<file path="src/rtl/uart_tx_pkg.sv">
// Shared definitions for the memory-mapped UART transmitter: register offsets,
// STATUS bit positions, FSM state encoding and the effective-divisor helper.
package uart_tx_pkg;

    localparam logic [3:0] OFF_TXDATA  = 4'h0;
    localparam logic [3:0] OFF_STATUS  = 4'h4;
    localparam logic [3:0] OFF_DIVISOR = 4'h8;
    localparam logic [3:0] OFF_IRQ_EN  = 4'hC;

    localparam int STAT_BUSY    = 0;
    localparam int STAT_FULL    = 1;
    localparam int STAT_EMPTY   = 2;
    localparam int STAT_OVF     = 3;
    localparam int STAT_CNT_LSB = 8;

    localparam logic [1:0] IDLE  = 2'd0;
    localparam logic [1:0] START = 2'd1;
    localparam logic [1:0] DATA  = 2'd2;
    localparam logic [1:0] STOP  = 2'd3;

    // A programmed divisor of zero still produces a one-cycle bit period.
    function automatic logic [15:0] eff_div(input logic [15:0] div);
        return (div == 16'd0) ? 16'd1 : div;
    endfunction

endpackage

</file>
<file path="src/rtl/uart_tx_sync_fifo.sv">
// Single-clock FIFO with show-ahead output: dout always presents the head entry,
// so a consumer can take it on the same edge it asserts pop.
module sync_fifo #(
    parameter int WIDTH = 8,
    parameter int DEPTH = 8,
    localparam int AW   = $clog2(DEPTH),
    localparam int CW   = AW + 1
) (
    input  logic             clk,
    input  logic             srst,
    input  logic             push,
    input  logic             pop,
    input  logic [WIDTH-1:0] din,
    output logic [WIDTH-1:0] dout,
    output logic             full,
    output logic             empty,
    output logic [CW-1:0]    count
);

    logic [WIDTH-1:0] mem [DEPTH];
    logic [CW-1:0]    wr_ptr_reg;
    logic [CW-1:0]    rd_ptr_reg;
    logic             do_push;
    logic             do_pop;

    // Push is judged on the state before the edge: a full FIFO drops even if popped now.
    assign do_push = push & ~full;
    assign do_pop  = pop & ~empty;

    always_ff @(posedge clk) begin
        if (srst) begin
            wr_ptr_reg <= '0;
            rd_ptr_reg <= '0;
        end else begin
            if (do_push) wr_ptr_reg <= wr_ptr_reg + CW'(1);
            if (do_pop)  rd_ptr_reg <= rd_ptr_reg + CW'(1);
        end
    end

    always_ff @(posedge clk) begin
        if (do_push) mem[wr_ptr_reg[AW-1:0]] <= din;
    end

    assign dout  = mem[rd_ptr_reg[AW-1:0]];
    assign count = wr_ptr_reg - rd_ptr_reg;
    assign full  = (count == CW'(DEPTH));
    assign empty = (count == '0);

endmodule

</file>
<file path="src/rtl/uart_tx_mmio.sv">
// Memory-mapped 8N1 UART transmitter: CPU stores feed a TX FIFO, an FSM shifts
// bytes out at a programmable bit period. Optional interrupt output under UART_TX_IRQ_EN.
import uart_tx_pkg::*;

module uart_tx_mmio #(
    parameter logic [31:0] BASE_ADDR   = 32'h1000_0000,
    parameter int          FIFO_DEPTH  = 8,
    parameter logic [15:0] DEFAULT_DIV = 16'd16
) (
    input  logic        clk,
    input  logic        rst,
    input  logic [31:0] addr,
    input  logic [31:0] write_data,
    input  logic        write_enable,
    output logic [31:0] read_data,
    output logic        tx
`ifdef UART_TX_IRQ_EN
    ,
    output logic        irq
`endif
);

    localparam int CW = $clog2(FIFO_DEPTH) + 1;

    logic          sel;
    logic [3:0]    off;
    logic          wr_txdata;
    logic          wr_status;
    logic          wr_divisor;
    logic          busy;

    logic          fifo_pop;
    logic [7:0]    fifo_dout;
    logic          fifo_full;
    logic          fifo_empty;
    logic [CW-1:0] fifo_count;

    logic [1:0]    state_reg,   state_next;
    logic [7:0]    shift_reg,   shift_next;
    logic [2:0]    bit_idx_reg, bit_idx_next;
    logic [15:0]   cnt_reg,     cnt_next;
    logic [15:0]   div_lat_reg, div_lat_next;
    logic          tx_reg,      tx_next;
    logic [15:0]   divisor_reg;
    logic          ovf_reg;
    logic [15:0]   div_eff;
    logic [31:0]   status_word;
    logic          unused_bits;

    assign sel        = (addr[31:4] == BASE_ADDR[31:4]);
    assign off        = addr[3:0];
    assign wr_txdata  = sel & write_enable & (off == OFF_TXDATA);
    assign wr_status  = sel & write_enable & (off == OFF_STATUS);
    assign wr_divisor = sel & write_enable & (off == OFF_DIVISOR);
    assign busy       = (state_reg != IDLE);
    assign div_eff    = eff_div(divisor_reg);
    assign unused_bits = ^write_data[31:16];

    sync_fifo #(
        .WIDTH (8),
        .DEPTH (FIFO_DEPTH)
    ) u_fifo (
        .clk   (clk),
        .srst  (rst),
        .push  (wr_txdata),
        .pop   (fifo_pop),
        .din   (write_data[7:0]),
        .dout  (fifo_dout),
        .full  (fifo_full),
        .empty (fifo_empty),
        .count (fifo_count)
    );

    // tx is registered and loaded on the transition edge, so each level lasts exactly div cycles.
    always_comb begin
        state_next   = state_reg;
        shift_next   = shift_reg;
        bit_idx_next = bit_idx_reg;
        cnt_next     = cnt_reg;
        div_lat_next = div_lat_reg;
        tx_next      = tx_reg;
        fifo_pop     = 1'b0;
        case (state_reg)
            IDLE: begin
                if (!fifo_empty) begin
                    fifo_pop     = 1'b1;
                    shift_next   = fifo_dout;
                    div_lat_next = div_eff;
                    cnt_next     = div_eff - 16'd1;
                    tx_next      = 1'b0;
                    state_next   = START;
                end
            end
            START: begin
                if (cnt_reg == 16'd0) begin
                    cnt_next     = div_lat_reg - 16'd1;
                    bit_idx_next = 3'd0;
                    tx_next      = shift_reg[0];
                    state_next   = DATA;
                end else begin
                    cnt_next = cnt_reg - 16'd1;
                end
            end
            DATA: begin
                if (cnt_reg == 16'd0) begin
                    cnt_next     = div_lat_reg - 16'd1;
                    bit_idx_next = bit_idx_reg + 3'd1;
                    if (bit_idx_reg == 3'd7) begin
                        tx_next    = 1'b1;
                        state_next = STOP;
                    end else begin
                        shift_next = {1'b0, shift_reg[7:1]};
                        tx_next    = shift_reg[1];
                    end
                end else begin
                    cnt_next = cnt_reg - 16'd1;
                end
            end
            default: begin
                if (cnt_reg == 16'd0) begin
                    state_next = IDLE;
                end else begin
                    cnt_next = cnt_reg - 16'd1;
                end
            end
        endcase
    end

    always_ff @(posedge clk) begin
        if (rst) begin
            state_reg   <= IDLE;
            shift_reg   <= 8'd0;
            bit_idx_reg <= 3'd0;
            cnt_reg     <= 16'd0;
            div_lat_reg <= 16'd1;
            tx_reg      <= 1'b1;
            divisor_reg <= DEFAULT_DIV;
            ovf_reg     <= 1'b0;
        end else begin
            state_reg   <= state_next;
            shift_reg   <= shift_next;
            bit_idx_reg <= bit_idx_next;
            cnt_reg     <= cnt_next;
            div_lat_reg <= div_lat_next;
            tx_reg      <= tx_next;
            if (wr_divisor) divisor_reg <= write_data[15:0];
            // A new overflow wins over a simultaneous write-1-to-clear.
            if (wr_txdata && fifo_full) begin
                ovf_reg <= 1'b1;
            end else if (wr_status && write_data[STAT_OVF]) begin
                ovf_reg <= 1'b0;
            end
        end
    end

    assign tx = tx_reg;

    always_comb begin
        status_word                              = '0;
        status_word[STAT_BUSY]                   = busy;
        status_word[STAT_FULL]                   = fifo_full;
        status_word[STAT_EMPTY]                  = fifo_empty;
        status_word[STAT_OVF]                    = ovf_reg;
        status_word[STAT_CNT_LSB+7:STAT_CNT_LSB] = 8'(fifo_count);
    end

`ifdef UART_TX_IRQ_EN
    logic [1:0] irq_en_reg;
    logic       irq_reg;
    logic       wr_irq_en;

    assign wr_irq_en = sel & write_enable & (off == OFF_IRQ_EN);

    always_ff @(posedge clk) begin
        if (rst) begin
            irq_en_reg <= 2'b00;
            irq_reg    <= 1'b0;
        end else begin
            if (wr_irq_en) irq_en_reg <= write_data[1:0];
            irq_reg <= (irq_en_reg[0] & fifo_empty & ~busy) | (irq_en_reg[1] & ovf_reg);
        end
    end

    assign irq = irq_reg;
`endif

    always_comb begin
        read_data = '0;
        if (sel) begin
            case (off)
                OFF_STATUS:  read_data = status_word;
                OFF_DIVISOR: read_data = {16'd0, divisor_reg};
`ifdef UART_TX_IRQ_EN
                OFF_IRQ_EN:  read_data = {30'd0, irq_en_reg};
`endif
                default:     read_data = '0;
            endcase
        end
    end

endmodule

</file>
<file path="config.mk">
export PLATFORM = asap7
export DESIGN_NAME = uart_tx_mmio
export DESIGN_NICKNAME = d
export VERILOG_FILES = /design/src/rtl/uart_tx_pkg.sv /design/src/rtl/uart_tx_sync_fifo.sv /design/src/rtl/uart_tx_mmio.sv
export SDC_FILE = /design/constraint.sdc
export NUM_CORES = 1
export LEC_CHECK = 0
export ABC_AREA = 1
export BUFFER_PORTS_ARGS = -buffer_cell BUFx2_ASAP7_75t_R
export CAP_MARGIN = 0
export CELL_PAD_IN_SITES_DETAIL_PLACEMENT = 0
export CELL_PAD_IN_SITES_GLOBAL_PLACEMENT = 2
export CORE_ASPECT_RATIO = 1.4
export CORE_MARGIN = 1.2
export CORE_UTILIZATION = 39
export CORNER = BC
export DETAILED_ROUTE_END_ITERATION = 12
export PLACE_DENSITY = 0.91
export SYNTH_ARGS = -nofsm -noshare
export SYNTH_HDL_FRONTEND = slang
export SYNTH_SLANG_ARGS = --single-unit
export TNS_END_PERCENT = 100
</file>
<file path="constraint.sdc">
# times in ps, capacitances in fF
create_clock -name clk -period 410 [get_ports clk]
set_input_delay 41 -clock clk [delete_from_list [all_inputs] [get_ports clk]]
set_output_delay 41 -clock clk [all_outputs]
set_load 0.5 [all_outputs]
</file>
==> run_results.csv, run 1 <==
group,metric,value,unit
place,gp_congestion,0.552,
status,status,"finished clean",
min_path,hp-class,"in2reg",
global_route,first_global_vias,8544,
synth,synth_seq_area_share,30.3,%
synth,ys_types,41,
routing,vias,8943,
flow_run,max_cap_viol_count,0,
floorplanning,fp.dieArea,436,um^2
timing,timing.hold.ws,5.74,ps
routing,wirelength,2.66,mm
floorplanning,dieHeight,24.2,um
timing,period_needed,345,ps
cts,cts_buffers,17,
synth,synth_area_per_cell,0.120,um^2
floorplanning,start_util,39.6,%
cts,insertion_delay,60,ps
floorplanning,core-area,336,um^2
timing,finalSetupTns,0,ps
final_layout,final_nets,1218,
cts,clockBufferDepth,2,
global_route,grt_max_degree,33,
critical_path,cp_max_fo,15,
cts,postCtsSetupBuffers,0,
critical_path,worstSetupPathType,"reg2reg",
global_route,grt_usage,7.56,%
final_layout,largest_reg_flops,64,
timing,post-route-period-util,84.1,%
critical_path,start_kind,"register",
timing,rsz0062_at_grt,"false",
floorplanning,fp.dieW,18,um
critical_path,cp_common_cell,"NOR2x1",
synth,synth.top_cell.area_share,30.3,%
floorplanning,rows,80,
synth,yosysWarningCount,1,
min_path,worstHoldEndpoint,"divisor_reg[13]$_SDFFE_PP0P_",
synth,yosysTopAreaCell,"DFFHQNx1",
power_and_ir_drop,leakagePower,92.8,nW
critical_path,worstPathCellList,"XNOR2x2 > OAI21x1 > OA21x2 > FAx1 > INVx1 > AND3x4 > NAND2x1 > NAND2x2 > INVx2 > NOR2x1 > AO21x1 > NOR2x1",
global_route,overflow,0,
min_path,holdCritStartpoint,"write_data[13]",
timing,final_max_slew_viol_count,0,
critical_path,reg2reg_slack,65,ps
cts,cts_tree,"done",
timing,slew_headroom,49.7,%
critical_path,r2r_start,"u_fifo.rd_ptr_reg[1]$_SDFFE_PP0P_",
timing,tightest_slew,161,ps
critical_path,worst-endpoint-required,457,ps
timing,setup_viol,0,
critical_path,cpPeakStageDelay,54,ps
routing,drt_pass1_iterations,6,
cts,cts.hold.buffers_added,8,
synth,synthArstFlopShare,0,%
critical_path,r2r_end,"cnt_reg[5]$_SDFFE_PP0P_",
cts,htreeDepth,4,
critical_path,slowest_stage,"NOR2x1",
timing,skew,5.87,ps
synth,synth.ff_latch_count,138,
place,place_area,138,um^2
place,hpwl,2.07,mm
synth,yosys-top-cells-area,"DFFHQNx1, OAI21x1, AO21x1",
routing,drtAntennaViolNets,0,
cts,clockRootBuffer,"BUFx8",
routing,drtIter0Drc,123,
routing,wl_per_cell,2.01,um
min_path,worstHoldPathCells,4,
cts,cts.clk_slew.worst_paths,9,ps
critical_path,r2r_cells,12,
cts,numClockSinks,138,
final_layout,design_area,147,um^2
critical_path,crit_path_end_kind,"register",
synth,syn_area,133,um^2
place,portBuffers,67,
final_layout,antennaDiodeCount,0,
routing,route.detailed.drc,0,
synth,synthCells,1105,
synth,synthFlopType,"DFFHQNx1",
power_and_ir_drop,powerDensity,18000,nW/um^2
routing,vias_per_cell,6.76,
final_layout,area_growth_syn_to_layout,10.4,%
global_route,grt_pass1_wl,4.21,mm
final_layout,layout-drive-gt1-share,20.1,%
cts,cts_resized,0,
timing,finalHoldViolations,0,
power_and_ir_drop,max-vdd-ir-drop,5030,uV
critical_path,critPathArrivalTime,392,ps
timing,timing.fmax,2.90,GHz
floorplanning,io-pin-count,100,
cells in the final DEF (no fill, tap or decap), types with 2 or more instances in the layout:
cell type  count
BUFx3         14
NOR2x1        80
XNOR2x2        4
AO21x1       146
INVx3          6
AO22x1         4
XOR2x2        22
OA21x2        28
NAND2x2        6
OAI21x1      126
NAND3x2        2
AO32x1         4
BUFx2         77
BUFx24         4
NAND3x1       51
BUFx6f         2
AND3x1        36
OR4x1          2
OR2x2          4
AOI21x1       66
NOR3x2         4
TIELOx1       16
NAND2x1      113
BUFx16f       16
INVx1        136
AND2x2        28
NOR3x1         4
OR3x1          2
INVx2          3
NOR2x2         4
DFFHQNx1     138
area by class of cell:
cell class	count	area, um^2
Multi-Input combinational cell	744	79.7
Sequential cell	138	40.2
Clock buffer	25	7.55
Fill cell	1785	189
Clock inverter	6	0.481
Inverter	142	6.39
Timing Repair Buffer	91	6.98
Tie cell	16	0.700
Tap cell	160	4.67
how the worst max path moves through the flow:
stage / startpoint / endpoint / slack, ps / cells after the start
floorplan: u_fifo.wr_ptr_reg[0]$_SDFFE_PP0P_ / u_fifo.wr_ptr_reg[1]$_SDFFE_PP0P_ / 109 / 13
global placement: u_fifo.rd_ptr_reg[1]$_SDFFE_PP0P_ / cnt_reg[10]$_SDFFE_PP0P_ / 70 / 12
detailed placement: u_fifo.rd_ptr_reg[1]$_SDFFE_PP0P_ / cnt_reg[3]$_SDFFE_PP0P_ / 68 / 12
CTS: u_fifo.rd_ptr_reg[1]$_SDFFE_PP0P_ / read_data[1] / 63 / 10
global route: u_fifo.rd_ptr_reg[1]$_SDFFE_PP0P_ / cnt_reg[5]$_SDFFE_PP0P_ / 54 / 12
finish: u_fifo.rd_ptr_reg[1]$_SDFFE_PP0P_ / cnt_reg[5]$_SDFFE_PP0P_ / 65 / 12
critical path: cells and delay by family, from the launching register on:
family                   cells  cell delay [ps]
buffers and inverters        2               39
XOR/XNOR                     1               33
adder cells (fa/ha/maj)      1               38
flip-flops                   1               46
AO/OA/AOI/OAI                3               58
AND/OR/NAND/NOR              5              108
power breakdown:
group	total, W	switching, W	internal, W	leakage, nW
registers	0.000701	0.0000708	0.000630	21.5
clock network	0.000783	0.000246	0.000537	7.94
logic	0.00116	0.000673	0.000483	63.4
total	0.00264	0.000989	0.00165	92.8
synth_stat cells (6+ instances only):
| cell type | instances |
|---|---|
| AO21x1 | 146 |
| NOR2x1 | 80 |
| INVx1 | 136 |
| OA21x2 | 28 |
| OAI21x1 | 126 |
| NAND3x1 | 51 |
| AND2x2 | 28 |
| AND3x1 | 36 |
| BUFx2 | 63 |
| AOI21x1 | 66 |
| BUFx3 | 10 |
| NAND2x1 | 113 |
| DFFHQNx1 | 138 |
| XOR2x2 | 22 |
| NAND2x2 | 6 |
cell families after synthesis:
logic type               synth area share [%]
AO/OA/AOI/OAI                            29.8
XOR/XNOR                                 3.14
adder cells (fa/ha/maj)                 0.154
buffers and inverters                    9.73
flip-flops                               30.3
other                                  0.0329
AND/OR/NAND/NOR                          26.9
stage by stage:
step / setup WS [ps] / total power (W) / std cells / utilization (%)
after global placement: 69.5 / 0.00187 / 1283 / 41.1
final: 65.0 / 0.00264 / 1322 / 43.7
after CTS: 63.4 / 0.00266 / 1322 / 43.7
after detailed placement: 68.5 / 0.00188 / 1283 / 41.1
after global routing: 53.6 / 0.00273 / 1322 / 43.7
after floorplan: 109 / 0.00179 / 1120 / -
metal layers:
metal  track usage, %  wire [um]
M7                  0          0
M6                  0          0
M5               2.60        116
M4               1.60        132
M3               17.6       1470
M2               14.5        938
Note: power is estimated with default switching activity, not from simulation.
==> inputs of run 2 (changes only) <==
- clock period: 410 -> 330 ps (I/O delays scaled with it)
==> run 2 against run 1 <==
  * Non-clock buffer count rose by 21
  * Worst setup slack got worse by 55 ps
  * Sequential power rose by 23%
  * Sequential share of layout area fell by 0.42 points
  * Register-to-register slack got worse by 45 ps
==> run_results.csv, run 2 (synthesized netlist as in run 1, its figures left out) <==
group,metric,value,unit
status,status,"finished clean",
floorplanning,io-pin-count,100,
power_and_ir_drop,power_switching_share,37.1,%
power_and_ir_drop,pwr-share-comb,44.8,%
floorplanning,fp.dieW,18,um
routing,vias_per_cell,6.65,
floorplanning,dieHeight,24.2,um
timing,finalHoldViolations,0,
final_layout,layout-drive-gt1-share,21.5,%
cts,htreeDepth,4,
cts,cts.clk_slew.worst_paths,12,ps
routing,drtAntennaViolNets,0,
routing,wl_per_cell,2.01,um
place,hpwl,2.08,mm
power_and_ir_drop,clockPowerShare,29.6,%
power_and_ir_drop,p_seq_share,25.6,%
floorplanning,fp.dieArea,436,um^2
final_layout,final_cell_mix,"AO21x1, DFFHQNx1, INVx1",
power_and_ir_drop,p_int,0.00211,W
final_layout,n_fill_cell,1750,
global_route,grt_max_degree,41,
power_and_ir_drop,leakagePower,95.0,nW
routing,vias,8936,
critical_path,start_kind,"register",
routing,wirelength,2.70,mm
routing,wl_m4,111,um
timing,period_needed,320,ps
cts,numClockSinks,138,
timing,finalSetupTns,0,ps
power_and_ir_drop,p_sw,0.00125,W
cts,insertion_delay,61,ps
timing,timing.fmax,3.13,GHz
cts,clockBufferDepth,2,
critical_path,slowest_stage,"DFFHQNx1",
floorplanning,rows,80,
flow_run,max_cap_viol_count,0,
timing,tightest_slew,154,ps
critical_path,crit_path_end_kind,"output pin",
power_and_ir_drop,powerDensity,22600,nW/um^2
timing,slew_headroom,51.8,%
power_and_ir_drop,max-vdd-ir-drop,7580,uV
global_route,grt_pass1_wl,4.24,mm
timing,post-route-period-util,96.8,%
critical_path,worstPathCellList,"XNOR2x2 > OAI21x1 > OA21x2 > FAx1 > XOR2x2 > XOR2x2 > INVx2 > AO32x1 > AND2x2 > BUFx2",
critical_path,worstSetupPathType,"reg2out",
critical_path,worst-endpoint-required,297,ps
place,gp_congestion,0.544,
timing,rsz0062_at_grt,"false",
routing,drtIter0Drc,126,
global_route,grt_usage,7.62,%
floorplanning,start_util,39.6,%
power_and_ir_drop,p_total,0.00336,W
global_route,overflow,0,
routing,drt_pass1_iterations,4,
cts,cts_buffers,17,
timing,final_max_slew_viol_count,0,
routing,route.detailed.drc,0,
final_layout,area_growth_syn_to_layout,12.1,%
critical_path,crit_family,"XOR/XNOR gates",
place,portBuffers,67,
critical_path,cpPeakStageDelay,41,ps
critical_path,critPathArrivalTime,287,ps
final_layout,antennaDiodeCount,0,
critical_path,worstPathBufferInverterCount,2,
cts,cts_tree,"done",
timing,skew,7.18,ps
critical_path,cp_common_cell,"XOR2x2",
final_layout,final_common_cell,"AO21x1",
min_path,hp-class,"in2reg",
cts,clockRootBuffer,"BUFx8",
routing,m2Wirelength,955,um
routing,wl_m3,1.51,mm
critical_path,cp_max_fo,3,
final_layout,final_nets,1240,
floorplanning,core-area,336,um^2
final_layout,largest_reg_flops,64,
timing,setup_viol,0,
global_route,first_global_vias,8549,
==> run 2: cell count changes in the layout (fill, tap and decap cells not counted), moves of 3 or more <==
cell    before  now
INVx5        1    4
BUFx2       77   85
BUFx6f       2    6
INVx3        6    2
BUFx3       14   22
BUFx12       1    4
==> run 2: worst paths after layout <==
kind	start	depth (start not counted)	slack (ps)	endpoint
setup / recovery	u_fifo.rd_ptr_reg[1]$_SDFFE_PP0P_	10	10	read_data[1]
hold / removal	write_data[6]	3	2	u_fifo.mem[4][6]$_DFFE_PP_
setup reg to reg	u_fifo.rd_ptr_reg[1]$_SDFFE_PP0P_	12	20	u_fifo.mem[5][4]$_DFFE_PP_
hold reg to reg	divisor_reg[1]$_SDFFE_PP0P_	1	40	div_lat_reg[1]$_SDFFE_PP0P_
==> run 2: power by group through the flow <==
stage | combinational [W] | sequential [W] | clock [W]
after detailed placement | 0.00148 | 0.000878 | 0
after CTS | 0.00148 | 0.000860 | 0.00101
final | 0.00151 | 0.000859 | 0.000996
after global placement | 0.00147 | 0.000877 | 0
after global routing | 0.00158 | 0.000864 | 0.00103
after floorplan | 0.00135 | 0.000870 | 0
==> run 2: routing by layer <==
layer / global-route usage (%) / vias up / share of wire [%]
M5: 2.62 / 0 / 4.3
M1: - / 3715 / -
M4: 1.58 / 85 / 4.1
M7: 0 / - / 0
M2: 14.7 / 4885 / 35
M3: 17.7 / 251 / 56
M6: 0 / 0 / 0
==> run 2: cell type report <==
class | instances | area (um^2) | share of cell area (%)
tie | 16 | 0.700 | 0.470
clock buffer | 27 | 7.86 | 5.28
tap | 160 | 4.67 | 3.13
timing repair buffer | 112 | 8.92 | 5.99
inverter | 142 | 6.40 | 4.30
multi-input combinational | 745 | 79.8 | 53.6
sequential | 138 | 40.2 | 27.0
clock inverter | 4 | 0.379 | 0.255
==> run 2: metrics by stage <==
stage	area, um^2	setup slack [ps]	util, %	instances	hold WS [ps]
2_1_floorplan	134	28.8	-	1120	34.5
3_3_place_gp	139	16.4	41.4	1291	39.1
3_5_place_dp	139	13.8	41.4	1291	39.1
4_1_cts	148	1.80	44.2	1339	0.0590
5_1_grt	149	1.24	44.3	1344	0.864
6_report	149	10.4	44.3	1344	1.81
==> run 2: what timing repair did <==
action,CTS,global route
hold buffers,17,0
setup buffers,0,4
endpoints found under the hold margin,13,0
resized for setup,0,1
endpoints found under the setup margin,0,8
==> run 2: worst reg2reg max path, stage delays in order, from the launching register on <==
cell	delay, ps
DFFHQNx1	41
XNOR2x2	31
OAI21x1	8
OA21x2	19
FAx1	14
XOR2x2	29
XOR2x2	23
INVx2	9
AND2x4	20
NOR3x2	32
INVx4	36
OAI21x1	27
NAND2x1	11
